`config.mk`:
```
export PLATFORM = ihp-sg13g2
export DESIGN_NAME = serial_cmd_decoder
export DESIGN_NICKNAME = d
export VERILOG_FILES = /design/src/rtl/serial_cmd_decoder_pkg.sv /design/src/rtl/serial_cmd_decoder.sv
export SDC_FILE = /design/constraint.sdc
export NUM_CORES = 1
export LEC_CHECK = 0
export BUFFER_PORTS_ARGS = -buffer_cell sg13g2_buf_2
export CELL_PAD_IN_SITES_DETAIL_PLACEMENT = 0
export CELL_PAD_IN_SITES_GLOBAL_PLACEMENT = 1
export CORE_MARGIN = 30
export CORE_UTILIZATION = 50
export CTS_CLUSTER_DIAMETER = 100
export DETAILED_ROUTE_END_ITERATION = 10
export PLACE_DENSITY = 0.92
export RECOVER_POWER = 100
export SLEW_MARGIN = 20
export SYNTH_ARGS = -nofsm -noshare
export SYNTH_HDL_FRONTEND = slang
export SYNTH_SLANG_ARGS = --single-unit
```
`constraint.sdc`:
```
create_clock -name clk -period 2.4 [get_ports clk]
set_clock_uncertainty 0.05 [all_clocks]
set_input_delay 0 -clock clk [delete_from_list [all_inputs] [get_ports clk]]
set_output_delay 0 -clock clk [all_outputs]
set_load 0.05 [all_outputs]
```
`src/rtl/serial_cmd_decoder_pkg.sv`:
```
// Shared constants and state encoding for the serial command frame decoder.
package serial_cmd_decoder_pkg;

    localparam logic [7:0] SOF_BYTE   = 8'hFF;
    localparam logic [7:0] SPACE_BYTE = 8'h00;
    localparam logic [7:0] EOF_BYTE   = 8'hEE;

    // Bytes around the payload: two SOF, one space, one LEN, two EOF.
    localparam int FRAME_OVERHEAD = 6;

    // Index of the first payload byte (after SOF, SOF, space, LEN).
    localparam int HEADER_BYTES = 4;

    typedef enum logic [2:0] {
        IDLE,
        POP,
        WAIT,
        CHECK,
        DONE
    } state_t;

endpackage

```
`src/rtl/serial_cmd_decoder.sv`:
```
// Pops one framed command (FF FF 00 LEN payload EE EE) from the receive FIFO,
// validates framing byte by byte, unpacks the payload into r0..r7 and holds a
// sticky done/success result until the consumer acknowledges it.
module serial_cmd_decoder #(
    parameter int MAX_CMD_PAYLOAD_BYTES = 8
) (
    input  logic       clk,
    input  logic       rst,
    input  logic       cmd_ready,
    input  logic [7:0] data,
    input  logic       cmd_processed_received,
    output logic       cmd_read_clk,
    output logic       cmd_processed,
    output logic [7:0] cmd_bytes_processed,
    output logic       cmd_decode_success,
    output logic [7:0] cmd_payload_r0,
    output logic [7:0] cmd_payload_r1,
    output logic [7:0] cmd_payload_r2,
    output logic [7:0] cmd_payload_r3,
    output logic [7:0] cmd_payload_r4,
    output logic [7:0] cmd_payload_r5,
    output logic [7:0] cmd_payload_r6,
    output logic [7:0] cmd_payload_r7
);

    import serial_cmd_decoder_pkg::*;

    localparam logic [7:0] MAX_LEN     = 8'(MAX_CMD_PAYLOAD_BYTES);
    localparam logic [7:0] LEN_INDEX   = 8'(HEADER_BYTES - 1);
    localparam logic [7:0] PAYLOAD_IDX = 8'(HEADER_BYTES);
    localparam logic [7:0] LAST_OFFSET = 8'(FRAME_OVERHEAD - 1);

    state_t     state;
    state_t     next_state;
    logic       ready_prev;
    logic       start;
    logic [7:0] len;
    logic [7:0] byte_count;
    logic       success;
    logic [7:0] payload [8];
    logic       byte_ok;
    logic       payload_byte;
    logic       last_byte;
    logic [2:0] slot;

    assign start = (state == IDLE) && cmd_ready && !ready_prev;

    // Payload byte k arrives at index k+4; adding 4 modulo 8 is the same as subtracting 4.
    assign slot = byte_count[2:0] + 3'd4;

    // The final EOF sits at index LEN+5; LEN is still 0 before index 3 so the guard keeps it honest.
    assign last_byte = (byte_count > LEN_INDEX) && (byte_count == len + LAST_OFFSET);

    // Check the byte in data against the field its index falls in.
    always_comb begin
        byte_ok      = 1'b0;
        payload_byte = 1'b0;
        if (byte_count < 8'd2) begin
            byte_ok = (data == SOF_BYTE);
        end else if (byte_count == 8'd2) begin
            byte_ok = (data == SPACE_BYTE);
        end else if (byte_count == LEN_INDEX) begin
            byte_ok = (data <= MAX_LEN);
        end else if (byte_count < len + PAYLOAD_IDX) begin
            byte_ok      = 1'b1;
            payload_byte = 1'b1;
        end else begin
            byte_ok = (data == EOF_BYTE);
        end
    end

    // State register.
    always_ff @(posedge clk or negedge rst) begin
        if (!rst) begin
            state <= IDLE;
        end else begin
            state <= next_state;
        end
    end

    // Next-state logic: three cycles per byte, stop early on the first bad byte.
    always_comb begin
        next_state = state;
        case (state)
            IDLE:    if (start) next_state = POP;
            POP:     next_state = WAIT;
            WAIT:    next_state = CHECK;
            CHECK:   next_state = (!byte_ok || last_byte) ? DONE : POP;
            DONE:    if (cmd_processed_received) next_state = IDLE;
            default: next_state = IDLE;
        endcase
    end

    // Outputs decoded directly from state.
    always_comb begin
        cmd_read_clk  = (state == POP);
        cmd_processed = (state == DONE);
    end

    // Datapath: edge detector, byte counter, LEN, payload registers and sticky success.
    always_ff @(posedge clk or negedge rst) begin
        if (!rst) begin
            ready_prev <= 1'b0;
            byte_count <= '0;
            len        <= '0;
            success    <= 1'b0;
            payload    <= '{default: '0};
        end else begin
            ready_prev <= cmd_ready;
            if (start) begin
                byte_count <= '0;
                len        <= '0;
                success    <= 1'b0;
                payload    <= '{default: '0};
            end else if (state == CHECK) begin
                byte_count <= byte_count + 1'b1;
                if (byte_count == LEN_INDEX && byte_ok) begin
                    len <= data;
                end
                if (payload_byte) begin
                    payload[slot] <= data;
                end
                if (byte_ok && last_byte) begin
                    success <= 1'b1;
                end
            end else if (state == DONE && cmd_processed_received) begin
                success <= 1'b0;
            end
        end
    end

    assign cmd_bytes_processed = byte_count;
    assign cmd_decode_success  = success;
    assign cmd_payload_r0      = payload[0];
    assign cmd_payload_r1      = payload[1];
    assign cmd_payload_r2      = payload[2];
    assign cmd_payload_r3      = payload[3];
    assign cmd_payload_r4      = payload[4];
    assign cmd_payload_r5      = payload[5];
    assign cmd_payload_r6      = payload[6];
    assign cmd_payload_r7      = payload[7];

endmodule

```
Word-level counts from Yosys, hierarchy flattened

Index checks and enable logic that the tools add are counted.

Flip-flop bits (word level): 85
Logic and storage cells: 83

$add $sub $neg: 4
Magnitude comparators: 6
Eq/ne operators: 12
Multiplexer cells: 27
Bitwise logic cells: 1
Reduce and logical (&&, ||, !) cells: 20

Operators by type and width:

| operator                                                                         | number |
|---|---|
| 64-bit two-way mux                                                               | 3 |
| 64-bit bitwise mux                                                               | 1 |
| 8-bit two-way mux                                                                | 6 |
| 8-bit demux with 3-bit select                                                    | 1 |
| 8-bit by 3-bit adder with 8-bit output (second input constant)                   | 2 |
| 8-bit by 2-bit equality test with 1-bit output (second input constant)           | 2 |
| 8-bit equality test (second input constant)                                      | 2 |
| 3-bit case mux with 5 select lines                                               | 1 |
| 1-bit two-way mux                                                                | 12 |
| 3-bit two-way mux                                                                | 3 |
| 8-bit by 1-bit adder with 8-bit output (second input constant)                   | 1 |
| 8-bit equality test                                                              | 1 |
| 8-bit by 2-bit greater-than comparator with 1-bit output (second input constant) | 1 |
| 8-bit by 4-bit <= comparator with 1-bit output (second input constant)           | 1 |
| 8-bit logical NOT                                                                | 1 |
| 8-bit by 2-bit < comparator with 1-bit output (second input constant)            | 1 |
| 8-bit < comparator                                                               | 1 |
| 2-bit AND reduction                                                              | 4 |
| 1-bit logical AND                                                                | 7 |
| 3-bit by 2-bit equality test with 1-bit output (second input constant)           | 2 |
| 2-bit nonzero test                                                               | 3 |
| 4-bit greater-or-equal comparator (second input constant)                        | 1 |
| 4-bit by 1-bit < comparator with 1-bit output (second input constant)            | 1 |
| 2-bit != test (second input constant)                                            | 2 |
| other kinds (9)                                                                  | 10 |

Logic depth before layout (Yosys ltp)

Gate-level depths: netlist (run 1).

Depth after elaboration: 10
Gate-level depth with buffers: 11
Mapped depth without buffers: 7

Least setup slack after synthesis (run 1)

No wires, ideal clock.

Path type: register to register
From: reg byte_count[4], in the netlist cmd_bytes_processed[4]
To: reg payload (netlist bit cmd_payload_r2[4])
Setup time: 122 ps
Arrival time: 1440 ps
Required time: 2228 ps
Setup slack: 787 ps
Stages on the path, launching flop included: 10
Buffers on the path: 2
Period minus slack after synthesis: 1613 ps
Cells stage by stage: dfrbpq_1 buf_1 o21ai_1 a21o_1 o21ai_1 nor4_2 a22oi_1 nor4_2 buf_8 mux2_1

Word-level cells in the longest chain between the ends: 7
Elaborated cells between the ends (all ways): 10
Classes of those cells: 2 x order compare; 2 x eq/ne; 4 x mux; 2 x reduce/logical

RTL lines:

| item                              | RTL line                  | source |
|---|---|---|
| start: declaration                | serial_cmd_decoder.sv:38  | `logic [7:0] byte_count;` |
| start signal: assignment          | serial_cmd_decoder.sv:116 | `byte_count <= byte_count + 1'b1;` |
| 8-bit < comparator                | serial_cmd_decoder.sv:64  | `end else if (byte_count < len + PAYLOAD_IDX) begin` |
| 1-bit two-way mux                 | serial_cmd_decoder.sv:64  |  |
| 1-bit two-way mux                 | serial_cmd_decoder.sv:62  | `end else if (byte_count == LEN_INDEX) begin` |
| 1-bit two-way mux                 | serial_cmd_decoder.sv:60  | `end else if (byte_count == 8'd2) begin` |
| 1-bit two-way mux (*)             | serial_cmd_decoder.sv:58  | `if (byte_count < 8'd2) begin` |
| 2-bit nonzero test (no line) (*)  | -                         |  |
| 2-bit AND reduction (no line) (*) | -                         |  |
| end signal: indexed assignment    | serial_cmd_decoder.sv:121 | `payload[slot] <= data;` |
| end: declaration                  | serial_cmd_decoder.sv:40  | `logic [7:0] payload [8];` |

Every way passes the cells marked *; elsewhere a longest branch is shown, timed or not.
A chain may end at the register's enable or synchronous reset.

Worst setup path after layout (run 1)

From: reg len[5]
To: reg payload (netlist bit cmd_payload_r1[7])

Word-level cells in the longest chain between the ends: 8

RTL lines:

| item                                   | RTL line                  | source |
|---|---|---|
| start: declaration                     | serial_cmd_decoder.sv:37  | `logic [7:0] len;` |
| start signal: assignment               | serial_cmd_decoder.sv:118 | `len <= data;` |
| 8-bit by 3-bit adder with 8-bit output | serial_cmd_decoder.sv:64  |  |
| 8-bit < comparator                     | serial_cmd_decoder.sv:64  |  |
| 1-bit two-way mux                      | serial_cmd_decoder.sv:64  |  |
| 1-bit two-way mux                      | serial_cmd_decoder.sv:62  |  |
| 1-bit two-way mux                      | serial_cmd_decoder.sv:60  |  |
| 1-bit two-way mux                      | serial_cmd_decoder.sv:58  |  |
| 2-bit nonzero test (no line)           | -                         |  |
| 2-bit AND reduction (no line)          | -                         |  |

Every way passes these cells.

==> flow_summary.yaml, run 1 <==
timing:
  period_minus_slack_ns: 2.043
  tns_ns: 0
  worstMarginPinSlew_ns: 0.5149
  drv_fanout: 1
  hold_viol_final: 0
  fmax_ghz: 0.4894
  setup_viol: 0
  finalCritPeriodShare_pct: 85.14
  relSlewSlack_pct: 79.46
  drv_slew: 0
  hold_ws_ns: 0.04773
  rsz0062_at_grt: "no"
clocking:
  root_buffer: "buf_4"
  clock_latency_ns: 0.33
  ctsResizeCount: 0
  cts.path.max_buffers: 2
  cts_sinks: 85
  clk_pin_slew_worst_paths_ns: 0.03
  cts_tree: "built"
  cts_buffers: 17
  htree_levels: 4
synthesis:
  post_synth_num_cell_types: 35
  seq_area_frac_synth_pct: 48.98
  syn-num-nets: 478
  synth_most_common_cell: "dfrbpq_1"
  ys_top_cells_by_count: "dfrbpq_1, nor2b_1, mux2_1"
  yosys_warnings: 1
  netlist_area_um2: 8502
  synth_largest_area_cell: "dfrbpq_1"
  netlist_instances: 466
  synthFlopType: "dfrbpq_1"
  avgSynthCellArea_um2: 18.25
  ys_seq_elements: 85
  yosysTopAreaCellShare_pct: 48.98
  synth.area.top_cells: "dfrbpq_1, mux2_1, nor2b_1"
global_route:
  antenna_found_initial: 0
  grt_max_degree: 17
  grt_pass1_wl_um: 27010
  grt_pass1_vias: 3774
  grt_usage_pct: 6.618
  grt-ovfl-total: 0
die:
  ioPinCount: 87
  taps: 0
  dieWidth_um: 190.4
  core_region_area_um2: 16720
  dieArea_um2: 36250
  die_h_um: 190.4
  start_util_pct: 50.86
  rows: 34
placement:
  io_buffer_count: 86
  routabilityCongestion: 0.5391
  hpwl_um: 14140
  dpl_cell_area_um2: 9005
  dp_cells: 553
drt:
  drtPass1Iterations: 4
  drt-total-wl_um: 17950
  wire_per_inst_um: 30.52
  drc: 0
  drt_iter0_drc: 225
  ant_nets: 0
  vias: 3674
  vias_per_cell: 6.248
final_layout:
  syn_to_final_growth_pct: 10.52
  layoutNonFillerInstCount: 588
  multi_input_area_um2: 3578
  post_route_cells_drive_above_1_share_pct: 5.612
  postLayoutCellArea_um2: 9397
  fillers: 942
  postLayoutCoreUtil_pct: 56.21
  regArea_um2: 4164
  n_antenna_cell: 0
  num-nets-final: 591
critical_path:
  ff2ff_path_depth: 8
  r2r_slack_ns: 0.36
  arrival_ns: 2.21
  required_ns: 2.56
  cp-start-kind: "flop"
  endpoint_kind: "flop"
  cp_top_family: "simple AND/OR/NAND/NOR gates"
  critPathMaxFanout: 8
  cpMaxStageDelayCell: "nor2_1"
  path_cells: "and4_1 -> nand3b_1 -> a21o_1 -> o21ai_1 -> a22oi_1 -> buf_1 -> nor2_1 -> mux2_1"
  cpPeakStageDelay_ns: 0.41
  path_buf_inv: 1
  timing.rr.start: "len[5]"
  critPathKind: "reg -> reg"
  r2r-end: "cmd_payload_r1[7]"
power:
  irDropWorstVdd_mv: 3.020
  p_leak_nw: 498.7
  power.density_nw_per_um2: 415.0
min_path:
  hold_class: "in -> reg"
  min-delay-start: "data[6]"
  hold_end: "cmd_payload_r7[6]"
  worstHoldPathCells: 4
outcome:
  status: "finished, violations left"
  violations: "max-fanout violations"
run:
  max_cap_violations: 0
==> where the power goes <==
group,switching (W),internal [W]
Sequential,0.0000853,0.00209
Clock,0.000372,0.000516
Combinational,0.000527,0.000304
Total,0.000984,0.00291
==> routing by layer <==
layer,global-route usage [%],routed length [um],up-vias,part of all wire (%)
Metal1,-,-,1877,-
Metal2,16.54,9451,1716,53
Metal3,10.56,7986,81,44
Metal4,0.03678,510,0,2.8
Metal5,0,0,-,0
==> worst max path at each step <==
stage,from,end,slack (ns),depth (start not counted)
final,len[5],cmd_payload_r1[7],0.36,8
after global routing,len[5],cmd_payload_r1[7],0.22,8
after global placement,len[5],cmd_payload_r5[4],0.57,9
after floorplan,cmd_bytes_processed[4],cmd_payload_r2[4],0.79,9
after detailed placement,len[5],cmd_payload_r2[4],0.49,8
after CTS,len[5],cmd_payload_r2[4],0.49,8
==> cells by family after synthesis <==
family,after synthesis,share of synthesized area [%]
muxes,51,10.88
xor gates and xnor gates,17,2.902
buffers and inverters,63,8.515
AOI/OAI and AO/OA,76,8.898
and+or+nand+nor,174,19.83
DFF,85,48.98
==> per-stage QoR <==
step	power (W)	setup slack (ns)
after floorplan	0.002904	0.7874
after global placement	0.003027	0.5742
after detailed placement	0.003051	0.4901
after CTS	0.003944	0.4900
after global routing	0.004050	0.2228
final	0.003899	0.3566
==> what timing repair did <==
action,CTS,global route
hold endpoints to repair,22,0
setup buffers,0,0
hold buffers,7,0
==> final cells by class <==
| type | instances | share of cell area [%] |
|---|---|---|
| Sequential cell | 85 | 44.31 |
| Multi-Input combinational cell | 318 | 38.08 |
| Timing Repair Buffer | 144 | 12.05 |
| Clock buffer | 17 | 4.171 |
| Inverter | 13 | 0.7530 |
| Clock inverter | 11 | 0.6372 |
==> worst reg2reg max path, delay by kind of cell, from the launching register on <==
| family | cells | stage delay (ns) |
|---|---|---|
| simple gates | 3 | 0.82 |
| compound gates | 3 | 0.38 |
| flops | 1 | 0.27 |
| mux | 1 | 0.26 |
| buf+inv | 1 | 0.14 |
==> layout by cell type (no fill, tap or decap) <==
cell type,count
nand3_1,5
and3_1,4
a21oi_1,29
xnor2_1,10
mux2_1,51
dfrbpq_1,85
nand3b_1,19
and4_1,3
nand2b_1,6
buf_8,16
nor4_2,1
nand4_1,3
and2_2,1
buf_1,124
nor2_1,22
or4_1,1
buf_4,1
a21o_1,8
o21ai_1,30
or3_1,4
nor2b_1,65
a21o_2,1
dlygate4sd3_1,7
nand2_1,20
a221oi_1,5
xor2_1,7
a22oi_1,3
nor3_1,9
and2_1,6
inv_1,24
nor4_1,4
buf_2,13
or2_1,1
(Power assumes the default switching activity.)
==> run 2, diff against run 1 <==
- PLACE_DENSITY: 0.92 -> 0.9
- RECOVER_POWER: 100 -> 25
==> flow_summary.yaml, run 2 (synthesis results as in run 1) <==
critical_path:
  critPathMaxFanout: 7
  cp-start-kind: "flop"
  endpoint_kind: "flop"
  required_ns: 2.55
  arrival_ns: 2.23
  critPathKind: "reg -> reg"
  ff2ff_path_depth: 10
drt:
  ant_nets: 0
  drt-total-wl_um: 17790
  wire_per_inst_um: 30.10
  drc: 0
  vias: 3665
  drtPass1Iterations: 4
  vias_per_cell: 6.201
  drt_iter0_drc: 192
placement:
  routabilityCongestion: 0.5353
  io_buffer_count: 86
  dp_cells: 556
  place_ws_ns: 0.3434
  hpwl_um: 14110
min_path:
  hold_class: "in -> reg"
  worstHoldPathCells: 4
timing:
  rsz0062_at_grt: "no"
  finalCritPeriodShare_pct: 86.48
  drv_slew: 0
  hold_viol_final: 0
  worstMarginPinSlew_ns: 0.5055
  tns_ns: 0
  relSlewSlack_pct: 79.84
  setup_slack_ns: 0.3245
  setup_viol: 0
  fmax_ghz: 0.4818
  drv_fanout: 1
  period_minus_slack_ns: 2.076
power:
  power.total_w: 0.003943
  p_leak_nw: 495.2
  irDropWorstVdd_mv: 6.624
  power.density_nw_per_um2: 410.6
final_layout:
  fillers: 912
  n_antenna_cell: 0
  regArea_um2: 4164
  num-nets-final: 594
  multi_input_area_um2: 3614
  layoutNonFillerInstCount: 591
  final_cell_mix: "buf_2, dfrbpq_1, nor2b_1, buf_1, mux2_1"
  syn_to_final_growth_pct: 12.95
  mostFrequentLayoutCell: "buf_2"
  post_route_cells_drive_above_1_share_pct: 19.12
die:
  taps: 0
  dieWidth_um: 190.4
  die_h_um: 190.4
  dieArea_um2: 36250
  start_util_pct: 50.86
  ioPinCount: 87
  core_region_area_um2: 16720
  rows: 34
global_route:
  grt_max_degree: 17
  grt_pass1_vias: 3764
  grt_usage_pct: 6.572
  grt_pass1_wl_um: 26680
  antenna_found_initial: 0
  grt-ovfl-total: 0
clocking:
  clk_pin_slew_worst_paths_ns: 0.04
  cts_tree: "built"
  cts.path.max_buffers: 2
  postCtsSetupBuffers: 0
  root_buffer: "buf_4"
  clock_latency_ns: 0.33
  htree_levels: 4
  cts_sinks: 85
  ctsResizeCount: 0
  cts_buffers: 17
run:
  max_cap_violations: 0
outcome:
  status: "finished, violations left"
  violations: "max-fanout violations"
-- run 2: cell count changes in the layout (fill, tap and decap cells not counted), sizes merged --
cell | before | now
buf | 154 | 157
-- run 2: what timing repair did --
| action | CTS | global route |
|---|---|---|
| hold buffers | 7 | 0 |
| setup endpoints to repair | 0 | 0 |
| hold endpoints to repair | 25 | 0 |
-- run 2: worst max-delay path: stages, from the launching register on --
cell and delay (ns):
dfrbpq_1 0.26, and4_1 0.26, a21o_2 0.14, and2_2 0.10, a22oi_1 0.08, a22oi_1 0.34, buf_1 0.21, buf_1 0.14
buf_1 0.17, o21ai_1 0.10, a21oi_1 0.09
-- run 2: through the flow --
stage                     utilization, %  instance area, um2  hold WS, ns
final                              57.45                9604      0.05356
after global routing               57.45                9604      0.05063
after CTS                          57.46                9605     0.008669
after detailed placement           54.07                9039      0.04959
after global placement             54.07                9039      0.05046
after floorplan                        -                8502     -0.01777
-- run 2: per-layer routing --
metal   global-route usage, %  vias up  routed length (um)
Metal1                      -     1881                   -
Metal2                  16.51     1682                9450
Metal3                  10.44      100                7803
Metal4                      0        2                 530
Metal5                      0        -                   4
-- run 2: layout make-up --
| cell class | count | area share [%] |
|---|---|---|
| sequential | 85 | 43.36 |
| timing repair buffer | 147 | 13.57 |
| clock buffer | 17 | 4.081 |
| inverter | 13 | 0.7368 |
| multi-input combinational | 318 | 37.63 |
| clock inverter | 11 | 0.6235 |
-- run 2: final timing paths --
path / from / to / slack, ns
setup / recovery: len[5] / cmd_payload_r3[6] / 0.32
min in group asynchronous: rst / cmd_payload_r6[3] / 0.08
setup reg to reg: len[5] / cmd_payload_r3[6] / 0.32
max in group asynchronous: rst / cmd_bytes_processed[0] / 1.71
hold / removal: data[6] / cmd_payload_r7[6] / 0.05
hold reg to reg: cmd_decode_success / cmd_decode_success / 0.23
-- run 2: report_power, final --
part	switching, W	internal [W]
clock network	0.000376	0.000516
registers	0.0000806	0.00209
logic	0.000544	0.000332
total	0.00100	0.00294
==> run 3, diff against run 2 <==
- ABC_AREA: default -> 1
- CORE_UTILIZATION: 50 -> 47
- PLACE_DENSITY: 0.9 -> 0.89
==> flow_summary.yaml, run 3 <==
global_route:
  grt_pass1_vias: 3442
  grt_usage_pct: 6.538
  grt_pass1_wl_um: 24440
  grtUsagemetal3_pct: 10.41
  use_metal4_pct: 0
  grt.busiest_layer: "Metal2"
  grt_max_degree: 17
  grt_use_metal2_pct: 16.39
  grt-ovfl-total: 0
  antenna_found_initial: 0
final_layout:
  multi_input_area_um2: 2665
  regArea_um2: 4164
  fillers: 799
  mostFrequentLayoutCell: "nand2_1"
  n_antenna_cell: 0
  final_cell_mix: "nand2_1, dfrbpq_1, buf_2, o21ai_1, inv_1"
  syn_to_final_growth_pct: 20.49
  num-nets-final: 573
  post_route_cells_drive_above_1_share_pct: 19.82
timing:
  period_minus_slack_ns: 1.906
  setup_viol: 0
  worstMarginPinSlew_ns: 0.3518
  hold_viol_final: 0
  tns_ns: 0
  finalCritPeriodShare_pct: 79.40
  drv_slew: 0
  fmax_ghz: 0.5247
  relSlewSlack_pct: 85.97
  rsz0062_at_grt: "no"
  drv_fanout: 1
synthesis:
  netlist_instances: 429
  post_synth_num_cell_types: 31
  ys_top_cells_by_count: "nand2_1, dfrbpq_1, o21ai_1"
  synth_most_common_cell: "nand2_1"
  yosysTopAreaCellShare_pct: 58.49
  yosys_warnings: 1
  synth_largest_area_cell: "dfrbpq_1"
  syn-num-nets: 441
  netlist_area_um2: 7120
  ys_seq_elements: 85
  avgSynthCellArea_um2: 16.60
  seq_area_frac_synth_pct: 58.49
  synthFlopType: "dfrbpq_1"
  synth.area.top_cells: "dfrbpq_1, nand2_1, o21ai_1"
min_path:
  worstHoldPathCells: 3
  hold_class: "in -> reg"
drt:
  vias_per_cell: 5.904
  drt_iter0_drc: 199
  drc: 0
  drt-total-wl_um: 16290
  wire_per_inst_um: 28.58
  drtPass1Iterations: 4
  ant_nets: 0
  vias: 3365
clocking:
  clock_latency_ns: 0.34
  postCtsSetupBuffers: 0
  cts.path.max_buffers: 2
  cts_sinks: 85
  cts_buffers: 17
  root_buffer: "buf_4"
  cts_tree: "built"
  htree_levels: 4
  clk_pin_slew_worst_paths_ns: 0.04
die:
  start_util_pct: 48.09
  rows: 32
  core_region_area_um2: 14810
  dieWidth_um: 183.1
  taps: 0
  ioPinCount: 87
  die_h_um: 183.1
  dieArea_um2: 33520
critical_path:
  path_depth: 12
  required_ns: 2.55
  cpMaxStageDelayCell: "dfrbpq_1"
  cp_top_family: "simple AND/OR/NAND/NOR gates"
  critPathMaxFanout: 8
  crit_path_frequent_cell: "nand2_2"
  arrival_ns: 2.05
  path_buf_inv: 2
  path_cells: "nand3_1 -> nor2_2 -> nand2_1 -> xnor2_1 -> a22oi_1 -> nand2_2 -> nand2_2 -> nand2_2 -> inv_4 -> buf_1 -> nand2_2 -> o21ai_1"
  ff2ff_path_depth: 12
  cp-start-kind: "flop"
  critPathKind: "reg -> reg"
  cpPeakStageDelay_ns: 0.25
  endpoint_kind: "flop"
outcome:
  violations: "max-fanout violations"
  status: "finished, violations left"
placement:
  routabilityCongestion: 0.5317
  io_buffer_count: 86
  hpwl_um: 12560
power:
  power.density_nw_per_um2: 621.9
  p_leak_nw: 437.4
  irDropWorstVdd_mv: 18.82
  power.total_w: 0.005335
run:
  max_cap_violations: 0
run 3: cell types whose count changed in the layout (fill, tap and decap cells not counted), moves of 14 or more:
cell and change:
a21oi_1 -19, nand3b_1 -18, mux2_1 -51, buf_2 -14
o21ai_1 +39, nor2_1 +19, buf_1 -17, inv_1 +21
nor2b_1 -61, nand2_1 +83
run 3: where the power goes:
group | switching, W | internal [W]
combinational | 0.00129 | 0.000478
clock | 0.000382 | 0.000517
sequential | 0.000168 | 0.00250
total | 0.00184 | 0.00350
run 3: layer usage:
metal | share of wire [%] | routed length [um] | vias up
Metal4 | 1.1 | 180 | 0
Metal1 | - | - | 1750
Metal5 | 0 | 0 | -
Metal2 | 54 | 8797 | 1567
Metal3 | 45 | 7310 | 48
run 3: final timing paths:
path	start	to	slack (ns)
setup / recovery	len[2]	cmd_payload_r0[5]	0.49
hold / removal	data[6]	cmd_payload_r7[6]	0.01
setup reg to reg	len[2]	cmd_payload_r0[5]	0.49
hold reg to reg	cmd_payload_r4[1]	cmd_payload_r4[1]	0.24
max in group asynchronous	rst	cmd_payload_r7[7]	1.34
min in group asynchronous	rst	cmd_bytes_processed[1]	0.23
run 3: worst min-delay path, delay by kind of cell:
kind            cells  cell delay (ns)
simple gates        1             0.20
buf+inv             1             0.07
compound gates      1             0.10
run 3: kinds of logic after synthesis:
group,count (synthesis),synth area share (%)
simple gates,197,22.22
buf+inv,42,4.078
compound gates,91,12.36
xor+xnor,14,2.854
flops,85,58.49
run 3: cell type report:
class / instances / share of cell area (%)
Multi-Input combinational cell: 302 / 31.07
Clock buffer: 17 / 4.569
Clock inverter: 11 / 0.6980
Timing Repair Buffer: 119 / 12.75
Inverter: 36 / 2.369
Sequential cell: 85 / 48.54
run 3: repair_timing:
action / CTS / global route
hold endpoints to repair: 14 / 0
gates resized for setup: 0 / 0
hold buffers: 11 / 0
run 3: through the flow:
stage / std cells / instance area [um2] / hold WS, ns / utilization, % / setup slack, ns
2_1_floorplan: 429 / 7120 / -0.01777 / - / 0.8663
4_1_cts: 570 / 8604 / 0.007554 / 58.11 / 0.5312
3_5_place_dp: 531 / 7972 / 0.04750 / 53.85 / 0.5768
3_3_place_gp: 531 / 7972 / 0.04737 / 53.85 / 0.6472
6_report: 570 / 8578 / 0.01284 / 57.94 / 0.4943
5_1_grt: 570 / 8578 / 0.03017 / 57.94 / 0.3544
